`config.mk`:
```
export PLATFORM = ihp-sg13g2
export DESIGN_NAME = csr_write_unit
export DESIGN_NICKNAME = d
export VERILOG_FILES = /design/src/rtl/csr_pkg.sv /design/src/rtl/csr_irq_arbiter.sv /design/src/rtl/csr_write_unit.sv
export SDC_FILE = /design/constraint.sdc
export NUM_CORES = 1
export LEC_CHECK = 0
export BUFFER_PORTS_ARGS = -buffer_cell sg13g2_buf_1
export CAP_MARGIN = 10
export CORE_ASPECT_RATIO = 0.7
export CORE_MARGIN = 20
export CORE_UTILIZATION = 42
export DETAILED_ROUTE_END_ITERATION = 8
export PLACE_DENSITY = 0.62
export SLEW_MARGIN = 40
export SYNTH_ARGS = -nofsm -noshare
export SYNTH_HDL_FRONTEND = slang
export SYNTH_HIERARCHICAL = 1
export SYNTH_SLANG_ARGS = --single-unit
```
`constraint.sdc`:
```
create_clock -name clk -period 1.49 [get_ports clk]
set_clock_uncertainty 0.1 [all_clocks]
set_input_delay 0.0745 -clock clk [delete_from_list [all_inputs] [get_ports clk]]
set_output_delay 0.0745 -clock clk [all_outputs]
set_load 0.01 [all_outputs]
```
`src/rtl/csr_pkg.sv`:
```
// ============================================================================
// Module  : csr_pkg
// Purpose : Shared definitions for the machine-mode CSR write / trap unit.
//           Holds CSR addresses, writable-bit masks, interrupt cause codes,
//           the CSR op encoding, the sequencer state type and the
//           read-modify-write helper.
// Config  : CSR_VECTORED_EN -- when defined, mtvec[0] (MODE) is writable.
// Revision: 1.0 - initial release
// ============================================================================
`default_nettype none

package csr_pkg;

  // Machine-mode CSR addresses
  localparam logic [11:0] CSR_MSTATUS = 12'h300;
  localparam logic [11:0] CSR_MIE     = 12'h304;
  localparam logic [11:0] CSR_MTVEC   = 12'h305;
  localparam logic [11:0] CSR_MEPC    = 12'h341;
  localparam logic [11:0] CSR_MCAUSE  = 12'h342;
  localparam logic [11:0] CSR_MIP     = 12'h344;

  // Bit positions inside mstatus / mie / mip
  localparam int MSTATUS_MIE_BIT  = 3;
  localparam int MSTATUS_MPIE_BIT = 7;
  localparam int IRQ_MTI_BIT      = 7;
  localparam int IRQ_MEI_BIT      = 11;

  // Writable-bit masks, applied after the read-modify-write operation
  localparam logic [31:0] MSTATUS_WMASK = 32'h0000_0088;
  localparam logic [31:0] MSTATUS_MPP   = 32'h0000_1800;  // MPP reads as M-mode
  localparam logic [31:0] MIE_WMASK     = 32'h0000_0880;
`ifdef CSR_VECTORED_EN
  localparam logic [31:0] MTVEC_WMASK   = 32'hFFFF_FFFD;
`else
  localparam logic [31:0] MTVEC_WMASK   = 32'hFFFF_FFFC;
`endif
  localparam logic [31:0] MEPC_WMASK    = 32'hFFFF_FFFC;
  localparam logic [31:0] MCAUSE_WMASK  = 32'hFFFF_FFFF;

  // Interrupt cause codes (low bits of mcause)
  localparam logic [3:0] IRQ_M_TIMER = 4'd7;
  localparam logic [3:0] IRQ_M_EXT   = 4'd11;

  // funct3[1:0] operation; funct3[2] only selects the immediate source
  typedef enum logic [1:0] {
    CSR_OP_NONE = 2'b00,
    CSR_OP_W    = 2'b01,
    CSR_OP_S    = 2'b10,
    CSR_OP_C    = 2'b11
  } csr_op_e;

  typedef enum logic [1:0] {
    ST_IDLE = 2'd0,
    ST_TRAP = 2'd1,
    ST_RET  = 2'd2
  } csr_state_e;

  // Unmasked read-modify-write result; a non-CSR op leaves the value as is
  function automatic logic [31:0] csr_rmw(input csr_op_e op,
                                          input logic [31:0] old_val,
                                          input logic [31:0] src);
    logic [31:0] res;
    case (op)
      CSR_OP_W: res = src;
      CSR_OP_S: res = old_val | src;
      CSR_OP_C: res = old_val & ~src;
      default:  res = old_val;
    endcase
    return res;
  endfunction

endpackage

`default_nettype wire

```
`src/rtl/csr_irq_arbiter.sv`:
```
// ============================================================================
// Module  : csr_irq_arbiter
// Purpose : Combinational interrupt pending / priority / cause encoder.
// Ports   : mstatus_mie_i  global machine interrupt enable
//           mie_i          mie register contents
//           ext_irq_i      external interrupt level
//           timer_irq_i    timer interrupt level
//           commit_i       an instruction retires this cycle
//           mip_o          mip read value
//           take_o         take an interrupt at this commit
//           cause_o        cause code of the highest-priority pending irq
// Revision: 1.0 - initial release
// ============================================================================
`default_nettype none

module csr_irq_arbiter
  import csr_pkg::*;
(
  input  logic        mstatus_mie_i,
  input  logic [31:0] mie_i,
  input  logic        ext_irq_i,
  input  logic        timer_irq_i,
  input  logic        commit_i,
  output logic [31:0] mip_o,
  output logic        take_o,
  output logic [3:0]  cause_o
);

  logic [31:0] pending;

  always_comb begin
    mip_o              = '0;
    mip_o[IRQ_MEI_BIT] = ext_irq_i;
    mip_o[IRQ_MTI_BIT] = timer_irq_i;
  end

  assign pending = mip_o & mie_i;
  assign take_o  = mstatus_mie_i & (|pending) & commit_i;
  // External interrupts outrank the timer
  assign cause_o = pending[IRQ_MEI_BIT] ? IRQ_M_EXT : IRQ_M_TIMER;

endmodule

`default_nettype wire

```
`src/rtl/csr_write_unit.sv`:
```
// ============================================================================
// Module  : csr_write_unit
// Purpose : Machine-mode CSR writer and trap sequencer beside the WB stage.
//           Executes CSRRW/S/C(I) on mstatus, mie, mtvec, mepc, mcause, mip,
//           takes enabled interrupts at commit, handles MRET and drives a
//           one-cycle fetch redirect.
// Config  : CSR_VECTORED_EN -- mtvec MODE bit writable; MODE=1 vectors traps
//           to base + 4*cause.
// Ports   : clk, rst (async, active-low)
//           wb_csr_valid/wb_funct3/wb_csr_addr/wb_rs1_idx/wb_rs1_data  CSR op
//           wb_commit, wb_next_pc, wb_mret                         retire info
//           ext_irq, timer_irq                                     irq levels
//           csr_rdata                                   old CSR value (comb)
//           redirect_valid, redirect_pc                       fetch redirect
// Revision: 1.0 - initial release
// ============================================================================
`default_nettype none

module csr_write_unit
  import csr_pkg::*;
#(
  parameter logic [31:0] RESET_MTVEC = 32'h0000_0000
) (
  input  logic        clk,
  input  logic        rst,
  input  logic        wb_csr_valid,
  input  logic [2:0]  wb_funct3,
  input  logic [11:0] wb_csr_addr,
  input  logic [4:0]  wb_rs1_idx,
  input  logic [31:0] wb_rs1_data,
  input  logic        wb_commit,
  input  logic [31:0] wb_next_pc,
  input  logic        wb_mret,
  input  logic        ext_irq,
  input  logic        timer_irq,
  output logic [31:0] csr_rdata,
  output logic        redirect_valid,
  output logic [31:0] redirect_pc
);

  csr_state_e  state_q, state_d;
  logic        mst_mie_q, mst_mie_d;
  logic        mst_mpie_q, mst_mpie_d;
  logic [31:0] mie_q, mie_d;
  logic [31:0] mtvec_q, mtvec_d;
  logic [31:0] mepc_q, mepc_d;
  logic [31:0] mcause_q, mcause_d;
  logic [31:0] save_pc_q, save_pc_d;
  logic [3:0]  cause_q, cause_d;

  logic [31:0] mstatus_rd, mip_rd, old_val, src, new_val, trap_pc;
  logic [3:0]  irq_cause;
  logic        take, wr_en;
  csr_op_e     op;

  csr_irq_arbiter u_arb (
    .mstatus_mie_i (mst_mie_q),
    .mie_i         (mie_q),
    .ext_irq_i     (ext_irq),
    .timer_irq_i   (timer_irq),
    .commit_i      (wb_commit),
    .mip_o         (mip_rd),
    .take_o        (take),
    .cause_o       (irq_cause)
  );

  always_comb begin
    mstatus_rd                   = MSTATUS_MPP;
    mstatus_rd[MSTATUS_MIE_BIT]  = mst_mie_q;
    mstatus_rd[MSTATUS_MPIE_BIT] = mst_mpie_q;
  end

  always_comb begin
    case (wb_csr_addr)
      CSR_MSTATUS: old_val = mstatus_rd;
      CSR_MIE:     old_val = mie_q;
      CSR_MTVEC:   old_val = mtvec_q;
      CSR_MEPC:    old_val = mepc_q;
      CSR_MCAUSE:  old_val = mcause_q;
      CSR_MIP:     old_val = mip_rd;
      default:     old_val = '0;
    endcase
  end

  // Gated by rst so the read port is quiet while reset is held
  assign csr_rdata = (wb_csr_valid && rst) ? old_val : '0;

  assign op      = csr_op_e'(wb_funct3[1:0]);
  assign src     = wb_funct3[2] ? {27'b0, wb_rs1_idx} : wb_rs1_data;
  assign new_val = csr_rmw(op, old_val, src);
  // Set/clear with rs1/zimm = 0 is a pure read
  assign wr_en   = wb_csr_valid && (state_q == ST_IDLE) &&
                   !((op != CSR_OP_W) && (wb_rs1_idx == 5'd0));

  // Architectural register next-state; trap/return updates are applied
  // after the CSR write so they take precedence on shared fields.
  always_comb begin
    mst_mie_d  = mst_mie_q;
    mst_mpie_d = mst_mpie_q;
    mie_d      = mie_q;
    mtvec_d    = mtvec_q;
    mepc_d     = mepc_q;
    mcause_d   = mcause_q;
    save_pc_d  = save_pc_q;
    cause_d    = cause_q;

    if (wr_en) begin
      case (wb_csr_addr)
        CSR_MSTATUS: begin
          mst_mie_d  = new_val[MSTATUS_MIE_BIT];
          mst_mpie_d = new_val[MSTATUS_MPIE_BIT];
        end
        CSR_MIE:    mie_d    = new_val & MIE_WMASK;
        CSR_MTVEC:  mtvec_d  = new_val & MTVEC_WMASK;
        CSR_MEPC:   mepc_d   = new_val & MEPC_WMASK;
        CSR_MCAUSE: mcause_d = new_val & MCAUSE_WMASK;
        default: ;
      endcase
    end

    case (state_q)
      ST_IDLE: begin
        if (take) begin
          save_pc_d = wb_next_pc;
          cause_d   = irq_cause;
        end
      end
      ST_TRAP: begin
        mepc_d     = save_pc_q & MEPC_WMASK;
        mcause_d   = {1'b1, 27'b0, cause_q};
        mst_mpie_d = mst_mie_q;
        mst_mie_d  = 1'b0;
      end
      ST_RET: begin
        mst_mie_d  = mst_mpie_q;
        mst_mpie_d = 1'b1;
      end
      default: ;
    endcase
  end

  // State register
  always_ff @(posedge clk or negedge rst) begin
    if (!rst) begin
      state_q    <= ST_IDLE;
      mst_mie_q  <= 1'b0;
      mst_mpie_q <= 1'b0;
      mie_q      <= '0;
      mtvec_q    <= RESET_MTVEC & MTVEC_WMASK;
      mepc_q     <= '0;
      mcause_q   <= '0;
      save_pc_q  <= '0;
      cause_q    <= '0;
    end else begin
      state_q    <= state_d;
      mst_mie_q  <= mst_mie_d;
      mst_mpie_q <= mst_mpie_d;
      mie_q      <= mie_d;
      mtvec_q    <= mtvec_d;
      mepc_q     <= mepc_d;
      mcause_q   <= mcause_d;
      save_pc_q  <= save_pc_d;
      cause_q    <= cause_d;
    end
  end

  // Next-state logic: an interrupt beats a simultaneous MRET
  always_comb begin
    state_d = ST_IDLE;
    case (state_q)
      ST_IDLE: begin
        if (take)         state_d = ST_TRAP;
        else if (wb_mret) state_d = ST_RET;
        else              state_d = ST_IDLE;
      end
      default: state_d = ST_IDLE;
    endcase
  end

`ifdef CSR_VECTORED_EN
  assign trap_pc = mtvec_q[0] ? ({mtvec_q[31:2], 2'b00} + {26'b0, cause_q, 2'b00})
                              : {mtvec_q[31:2], 2'b00};
`else
  assign trap_pc = mtvec_q & 32'hFFFF_FFFC;
`endif

  // Output logic
  always_comb begin
    redirect_valid = 1'b0;
    redirect_pc    = '0;
    case (state_q)
      ST_TRAP: begin
        redirect_valid = 1'b1;
        redirect_pc    = trap_pc;
      end
      ST_RET: begin
        redirect_valid = 1'b1;
        redirect_pc    = mepc_q;
      end
      default: ;
    endcase
  end

endmodule

`default_nettype wire

```
## After elaboration in Yosys (flattened, before gate mapping)

Cells that the tools add are included.

| storage, ports and cells | value |
|---|---|
| bits in registers | 136 |
| bits of input ports | 91 |
| output and inout bits | 65 |
| logic and storage cells | 69 |

| operators by class | value |
|---|---|
| eq/ne operators | 12 |
| muxes and demuxes | 22 |
| bitwise logic cells | 6 |
| reductions and logical operators | 20 |

Operators with widths:

| operator | number |
|---|---|
| two-way mux 32 bit | 8 |
| one-hot mux 32 bit (6 select lines) | 1 |
| one-hot mux 32 bit (3 select lines) | 1 |
| equality test 12 x 10 -> 1 bit (second input constant) | 6 |
| one-hot mux 32 bit (2 select lines) | 1 |
| bitwise AND 32 bit | 1 |
| NOT 32 bit | 1 |
| OR 32 bit | 1 |
| OR reduction 32 bit | 1 |
| bitwise AND 12 bit | 1 |
| AND reduction 2 bit | 6 |
| equality test 2 bit (second input constant) | 3 |
| two-way mux 2 bit | 3 |
| nonzero test 2 bit | 3 |
| nonzero test 3 bit | 2 |
| logical NOT 5 bit | 1 |
| two-way mux 1 bit | 5 |
| equality test 2 x 1 -> 1 bit (second input constant) | 2 |
| logical AND 1 bit | 4 |
| two-way mux 4 bit | 1 |
| one-hot mux 1 bit (2 select lines) | 2 |
| bitwise AND 1 bit | 2 |
| logical NOT 2 bit | 1 |
| != test 2 x 1 -> 1 bit (second input constant) | 1 |
| 2 further kinds | 2 |

## Longest topological paths before layout

Gate-level depths: netlist (run 1).

| logic depth | value |
|---|---|
| word-level depth | 7 |
| gate-level depth with buffers | 12 |

## Cells and area by module

The synthesis (run 1) kept the hierarchy.

Modules (own cells, without submodules):

| module | instances | cells each | area each (sq um) | seq. area each (sq um) |
|---|---|---|---|---|
| csr_write_unit | 1 | 938 | 15419.9 | 6466.5 |
| csr_irq_arbiter | 1 | 41 | 308.4 | 0.0 |

## Least setup slack after synthesis (run 1)

Ideal clock, no wire load.

| timing | value |
|---|---|
| kind | input -> register |
| from | input wb_csr_addr[4] |
| to | register mcause_q[21] |
| setup time | 0.117 ns |
| arrival time | 1.129 ns |
| required time | 1.273 ns |
| setup slack | 0.144 ns |
| cell stages on the path | 10 |
| buffers on the path | 5 |
| cells stage by stage | nor3_2 and4_2 buf_8 and3_2 buf_16 buf_16 and2_1 buf_8 buf_4 a21o_1 |

| on the way | value |
|---|---|
| longest elaborated chain between the ends | 7 |
| elaborated cells on any way between the ends | 15 |
| those cells by class | 6 x eq/ne; 5 x mux; 2 x bitwise; 2 x reduce/logical |

Ends and longest elaborated chain:

| element | line | source |
|---|---|---|
| start: declaration | csr_write_unit.sv:28 | `input logic [11:0] wb_csr_addr,` |
| equality test 12 x 10 -> 1 bit (on tied branches) | csr_write_unit.sv:74, csr_write_unit.sv:108 |  |
| one-hot mux 32 bit (6 select lines) | csr_write_unit.sv:74 | `case (wb_csr_addr)` |
| bitwise AND 32 bit / OR 32 bit (equally long branches) | csr_pkg.sv:66, csr_pkg.sv:65 |  |
| one-hot mux 32 bit (3 select lines) | csr_pkg.sv:63 | `case (op)` |
| two-way mux 32 bit | csr_write_unit.sv:108 | `case (wb_csr_addr)` |
| two-way mux 32 bit | csr_write_unit.sv:107 | `if (wr_en) begin` |
| two-way mux 32 bit | csr_write_unit.sv:121 | `case (state_q)` |
| end signal: assignment | csr_write_unit.sv:161 | `mcause_q <= mcause_d;` |
| end: declaration | csr_write_unit.sv:47 | `logic [31:0] mcause_q, mcause_d;` |

Several ways; a longest one is shown, not always the timed one. The select of a mux whose other input is x is not followed.
A chain may end at the register's enable or synchronous reset.

## Worst setup path in the final report (run 1)

| timing | value |
|---|---|
| from | register state_q[1] |
| to | output redirect_pc[23] |

| on the way | value |
|---|---|
| longest elaborated chain between the ends | 2 |
| elaborated cells on any way between the ends | 3 |
| those cells by class | 2 x eq/ne; 1 x mux |

Ends and longest elaborated chain:

| element | line | source |
|---|---|---|
| start: declaration | csr_write_unit.sv:41 | `csr_state_e state_q, state_d;` |
| start signal: assignment | csr_write_unit.sv:155 | `state_q <= state_d;` |
| equality test 2 bit / equality test 2 x 1 -> 1 bit (equally long branches) | csr_write_unit.sv:191 | `case (state_q)` |
| one-hot mux 32 bit (2 select lines) (*) | csr_write_unit.sv:191 |  |
| end: declaration | csr_write_unit.sv:38 | `output logic [31:0] redirect_pc` |

Every way passes the cells marked *; elsewhere a longest branch is shown, timed or not.

==> impl_metrics.env, run 1 <==
export IMPL_holdPathStages=4
export IMPL_finalSetupViolCount=0
export IMPL_grt_remaining_overflow=0
export IMPL_drive_gt1_share_pct=16.12
export IMPL_cts_sinks=132
export IMPL_antenna_found_initial=0
export IMPL_drv_cap=0
export IMPL_track_usage_pct=10.17
export IMPL_routed_wl_um=43300
export IMPL_startpoint_type="flop"
export IMPL_tapCellCount=0
export IMPL_hpwlAfterDp_um=33300
export IMPL_die_w_um=271.3
export IMPL_dr_pass1_iters=5
export IMPL_coreArea_um2=36650
export IMPL_cts_buffer_depth=3
export IMPL_yosysWarnings=4
export IMPL_die_h_um=201.9
export IMPL_failed_checks="max-fanout violations"
export IMPL_vias=8818
export IMPL_postSynthCellCount=979
export IMPL_io_pins=156
export IMPL_p_sw_share_pct=17.38
export IMPL_grt_max_degree=17
export IMPL_synth_xor_area_share_pct=0.2769
export IMPL_p_sw_mw=1.739
export IMPL_ys_types=45
export IMPL_numCtsBuffers=49
export IMPL_seq_area_frac_synth_pct=41.11
export IMPL_cts_root_buf="buf_8"
export IMPL_power_frac_comb_pct=6.4
export IMPL_worstSetupPathType="reg -> out"
export IMPL_dieArea_um2=54780
export IMPL_p_leak_nw=1143
export IMPL_vias_per_cell=6.290
export IMPL_floorplan_initialDensity_pct=42.92
export IMPL_grt_pass1_wl_um=64830
export IMPL_synth_compound_area_share_pct=15.15
export IMPL_synth_comb_area_leader="simple AND/OR/NAND/NOR gates"
export IMPL_drt_iter0_markers=449
export IMPL_clk_latency_ns=0.37
export IMPL_power_frac_seq_pct=48.0
export IMPL_fillCellCount=2030
export IMPL_ff2ff_path_depth=8
export IMPL_drv_fanout=1
export IMPL_synth_avg_cell_area_um2=16.07
export IMPL_synthSimpleGateAreaFrac_pct=23.51
export IMPL_rsz0062_at_grt="true"
export IMPL_num_rows=42
export IMPL_power_clock_fraction_pct=45.7
export IMPL_relSlewSlack_pct=86.41
export IMPL_clk_pin_slew_ns=0.03
export IMPL_synthMuxAreaShare_pct=7.383
export IMPL_vdd_ir_drop_max_uv=7207
export IMPL_drc=0
export IMPL_synth_ff_type="dfrbpq_1"
export IMPL_worstHoldPathType="in -> reg"
export IMPL_finalHoldViolations=0
export IMPL_end_kind="primary output"
export IMPL_port_buffers=151
export IMPL_r2r_slack_ns=0.07
export IMPL_intPower_mw=8.267
export IMPL_diodes=0
export IMPL_ys_ff_latch=132
export IMPL_required_ns=1.32
export IMPL_post_drt_wl_per_cell_um=30.89
export IMPL_tritoncts="built"
export IMPL_slew_violations=0
export IMPL_status="complete, but fails checks"
export IMPL_area_delta_synth_final_pct=32.33
export IMPL_cts_htree_levels=5
export IMPL_p_per_area_nw_per_um2=480.7
export IMPL_p_total_mw=10.01
export IMPL_finalCriticalPeriod_ns=1.467
export IMPL_timing_fmax_mhz=681.5
export IMPL_worst_pin_slew_ns=0.3408
export IMPL_fin_crit_sh_pct=98.49
export IMPL_antenna_left=0
export IMPL_worst_path_max_fanout=8
export IMPL_grt_pass1_vias=9113
export IMPL_routabilityCongestion=0.5163
export IMPL_nets=1491
export IMPL_tns_ns=0
export IMPL_syn_cell_area_um2=15730
export IMPL_arrival_ns=1.29
## Yosys cell counts, drive strengths merged (29+ instances only)
library cell | instances | share of area [%]
a22oi | 66 | 4.6
inv | 47 | 1.7
a221oi | 31 | 2.9
nor2 | 63 | 3.0
buf | 128 | 11
nor2b | 60 | 3.5
dfrbpq | 132 | 41
a21o | 30 | 2.4
nand3 | 61 | 3.5
mux2 | 64 | 7.4
o21ai | 48 | 2.8
a21oi | 43 | 2.5
nand4 | 62 | 4.3
and3 | 29 | 2.3
nand2 | 43 | 2.0
## what timing repair did
item / in CTS / in global routing
pin swaps: 10 / 36
hold buffers: 59 / 0
setup endpoints to repair: 33 / 104
resized for setup: 33 / 66
hold endpoints to repair: 76 / 0
setup buffers: 6 / 26
## area by class of cell
type / instances / area (um2) / share of cell area, %
Sequential cell: 132 / 6476 / 31.11
Timing Repair Buffer: 469 / 5000 / 24.02
Inverter: 47 / 263.1 / 1.264
Clock inverter: 4 / 21.77 / 0.1046
Clock buffer: 49 / 1504 / 7.226
Multi-Input combinational cell: 667 / 7305 / 35.09
Tie cell: 34 / 246.8 / 1.185
## metrics by stage
| step | instances | instance area (um2) | setup slack [ns] | util (%) | hold WS, ns |
|---|---|---|---|---|---|
| 2_1_floorplan | 1010 | 15960 | 0.1438 | - | 0.05832 |
| 5_1_grt | 1402 | 20820 | -0.07385 | 56.79 | 0.02716 |
| 3_5_place_dp | 1262 | 17660 | -0.07355 | 48.18 | 0.1342 |
| 3_3_place_gp | 1262 | 17660 | -0.01531 | 48.18 | 0.1281 |
| 4_1_cts | 1378 | 20330 | 0.0008087 | 55.46 | 0.009578 |
| 6_report | 1402 | 20820 | 0.02254 | 56.79 | 0.01732 |
## power groups by stage
stage	Combinational, mW	Sequential [mW]	Clock [mW]
3_3_place_gp	0.513	4.84	0
4_1_cts	0.621	4.80	4.56
2_1_floorplan	0.287	4.84	0
6_report	0.637	4.80	4.57
3_5_place_dp	0.522	4.84	0
5_1_grt	0.687	4.80	4.74
## sequential cells by signal, summed over array words and instances (netlist names)
register and count:
mie_q 2, mst_mpie_q 1, mcause_q 32, mst_mie_q 1, save_pc_q 30, cause_q 4
mepc_q 30, state_q 2, mtvec_q 30
## cell families after synthesis
group           count (synthesis)
simple gates                  382
compound gates                218
buf+inv                       177
flops                         132
mux                            64
xor+xnor                        3
other cells                     3
## critical path: stages, from the launching register on
cell      delay (ns)
dfrbpq_2        0.22
nor2b_1         0.14
buf_4           0.16
buf_2           0.15
a22oi_1         0.12
inv_1           0.05
buf_2           0.08
## cells in the final DEF (no fill, tap or decap), types with 2 or more instances in the layout
cell type        n
nor2b_2          3
nand2b_1         4
mux2_1          64
and4_2           2
nand3_1         61
buf_1          263
buf_8           68
inv_1           49
nand4_1         62
nand3b_1         3
and3_2           2
buf_4           26
tiehi            2
xnor2_1          2
a21o_1          30
and2_1           9
a22oi_1         66
nand2_1         40
dfrbpq_1       127
nor4_1           2
buf_2           82
a221oi_1        31
a21oi_2          3
a21oi_1         40
nor2b_1         57
tielo           32
o21ai_1         48
nor3_1           6
nor2_1          60
nor3_2           4
and3_1          27
nand2_2          3
or4_1            2
nor2_2           3
dlygate4sd3_1   59
buf_16          20
or2_1            3
dfrbpq_2         5
or3_1           25
## per-layer routing
layer | routed length [um] | track usage, %
Metal5 | 42 | 0
Metal2 | 21500 | 23.41
Metal4 | 1227 | 0.06225
Metal3 | 20540 | 17.70
## worst paths after layout
kind / endpoint / startpoint
min in group asynchronous: mepc_q[20]$_DFFE_PN0P_ / rst
max: redirect_pc[23] / state_q[1]$_DFF_PN0_
min reg2reg: mcause_q[1]$_DFFE_PN0P_ / cause_q[1]$_DFFE_PN0P_
max reg2reg: save_pc_q[20]$_DFFE_PN0P_ / mie_q[7]$_DFFE_PN0P_
min: mepc_q[4]$_DFFE_PN0P_ / wb_rs1_idx[4]
max in group asynchronous: mepc_q[6]$_DFFE_PN0P_ / rst
Note: power is estimated with default switching activity, not from simulation.
==> run 2, diff against run 1 <==
MAX_ROUTING_LAYER = Metal4   (was default)
==> run 2 against run 1 <==
Effect of this change:
- the run still ends with max-fanout violations unresolved
- sequential power barely moved
- routed wire length decreased by 0.17%
- final area fell by 0.18%
- sequential share of layout area about the same
- total power hardly changed
- clock-buffer cell count did not move
- register-to-register slack better by 0.02 ns
- largest cell class unchanged
- worst setup slack better by 0.0054 ns
- via count hardly changed
- global-route usage is 3.9 points higher
- flip-flop and latch count unchanged
==> impl_metrics.env, run 2 (synthesis gave the netlist of run 1 again) <==
export IMPL_worstSetupPathType="reg -> out"
export IMPL_finalCriticalPeriod_ns=1.462
export IMPL_p_total_mw=10.00
export IMPL_tapCellCount=0
export IMPL_drc=0
export IMPL_arrival_ns=1.29
export IMPL_coreArea_um2=36650
export IMPL_crit_family="buffers and inverters"
export IMPL_cts_sinks=132
export IMPL_design_area_um2=20780
export IMPL_top_register="mcause_q"
export IMPL_rsz0062_at_grt="true"
export IMPL_failed_checks="max-fanout violations"
export IMPL_finalSetupViolCount=0
export IMPL_p_per_area_nw_per_um2=481.5
export IMPL_final_cell_mix="buf_1, dfrbpq_1, buf_2"
export IMPL_vdd_ir_drop_max_uv=7166
export IMPL_p_leak_nw=1145
export IMPL_grt_pass1_wl_um=64970
export IMPL_track_usage_pct=14.04
export IMPL_antenna_found_initial=0
export IMPL_ff2ff_path_depth=8
export IMPL_path_cells="nor2b_1 -> buf_4 -> buf_2 -> a22oi_1 -> inv_1 -> buf_2"
export IMPL_clk_latency_ns=0.37
export IMPL_grt_remaining_overflow=0
export IMPL_post_drt_wl_per_cell_um=30.94
export IMPL_diodes=0
export IMPL_final_common_cell="buf_1"
export IMPL_routabilityCongestion=0.6392
export IMPL_largest_register_ffs=32
export IMPL_relSlewSlack_pct=86.77
export IMPL_drive_gt1_share_pct=16.18
export IMPL_grt_pass1_vias=9170
export IMPL_num_rows=42
export IMPL_status="complete, but fails checks"
export IMPL_max_stage_delay_ns=0.23
export IMPL_port_buffers=151
export IMPL_fin_crit_sh_pct=98.12
export IMPL_drt_iter0_markers=489
export IMPL_end_kind="primary output"
export IMPL_nets=1486
export IMPL_placed_area_um2=17660
export IMPL_dieArea_um2=54780
export IMPL_worstHoldPathType="in -> reg"
export IMPL_vias_per_cell=6.311
export IMPL_final_cells=1397
export IMPL_numCtsBuffers=49
export IMPL_required_ns=1.32
export IMPL_startpoint_type="flop"
export IMPL_drv_fanout=1
export IMPL_crit_path_start="state_q[1]$_DFF_PN0_"
export IMPL_cp_depth=6
export IMPL_cts_root_buf="buf_8"
export IMPL_holdWs_ns=0.01246
export IMPL_finalHoldViolations=0
export IMPL_die_h_um=201.9
export IMPL_die_w_um=271.3
export IMPL_dpl_cell_count=1262
export IMPL_timing_fmax_mhz=684.0
export IMPL_grt_max_degree=17
export IMPL_routed_wl_um=43230
export IMPL_fillCellCount=2029
export IMPL_cts_htree_levels=5
export IMPL_slew_violations=0
export IMPL_timing_rr_start="mtvec_q[11]$_DFFE_PN0P_"
export IMPL_critPathBufInv=4
export IMPL_clk_pin_slew_ns=0.03
export IMPL_worst_pin_slew_ns=0.3317
export IMPL_worst_path_max_fanout=8
export IMPL_dr_pass1_iters=5
export IMPL_drv_cap=0
export IMPL_r2r_end="mtvec_q[11]$_DFFE_PN0P_"
export IMPL_crit_slowest_cell="dfrbpq_2"
export IMPL_r2r_slack_ns=0.09
export IMPL_area_delta_synth_final_pct=32.09
export IMPL_hpwlAfterDp_um=33300
export IMPL_cts_buffer_depth=3
export IMPL_crit_top_cell="buf_2"
export IMPL_vias=8817
export IMPL_critPathCapture="redirect_pc[23]"
export IMPL_io_pins=156
export IMPL_antenna_left=0
export IMPL_floorplan_initialDensity_pct=42.92
export IMPL_tritoncts="built"
## run 2: how the worst min path moves through the flow
stage               slack (ns)  cells past startpoint            start                       to
finish                    0.01                      4    wb_rs1_idx[4]    mepc_q[4]$_DFFE_PN0P_
global route              0.03                      4  wb_rs1_data[12]  mtvec_q[12]$_DFFE_PN0P_
CTS                       0.01                      4    wb_rs1_idx[4]    mepc_q[4]$_DFFE_PN0P_
detailed placement        0.13                      3          wb_mret     state_q[1]$_DFF_PN0_
global placement          0.13                      3          wb_mret     state_q[1]$_DFF_PN0_
floorplan                 0.06                      2          wb_mret     state_q[1]$_DFF_PN0_
## run 2: power breakdown
| part | switching, mW | internal [mW] |
|---|---|---|
| Combinational | 0.349 | 0.286 |
| Clock | 1.38 | 3.19 |
| Sequential | 0.00717 | 4.79 |
## run 2: worst reg2reg max path: cells and delay by family (launching register included)
family | cells | stage delay, ns
simple gates | 2 | 0.26
flops | 1 | 0.20
buf+inv | 2 | 0.24
mux | 1 | 0.10
compound gates | 3 | 0.39
## run 2: metal layers
metal   routed length (um)  vias up  track usage, %  part of all wire [%]
Metal1                   -     4409               -                     -
Metal2               21080     4143           23.48                    49
Metal3               20640      265           17.67                    48
Metal4                1514        0         0.06225                   3.5
Metal5                   0        -               -                     0
## run 2: layout make-up
cell class | count | area, um2 | area share [%]
tie | 34 | 246.8 | 1.188
sequential | 132 | 6474 | 31.16
clock buffer | 49 | 1504 | 7.239
timing repair buffer | 464 | 4959 | 23.86
inverter | 47 | 263.1 | 1.266
multi-input combinational | 667 | 7310 | 35.18
clock inverter | 4 | 21.77 | 0.1048
## run 2: repair_timing
action,4_1_cts,5_1_grt
pin swaps,10,33
resized for setup,33,66
endpoints found under the setup margin,33,103
hold endpoints to repair,76,0
setup buffers,6,22
hold buffers,59,0
## run 2: per-stage QoR
step                      util [%]  worst slack (ns)   TNS, ns
after detailed placement     48.18          -0.07355    -1.381
final                        56.69           0.02795         0
after CTS                    55.46         0.0008087         0
after global placement       48.18          -0.01531  -0.07240
after floorplan                  -            0.1438         0
after global routing         56.69          -0.06846    -1.053
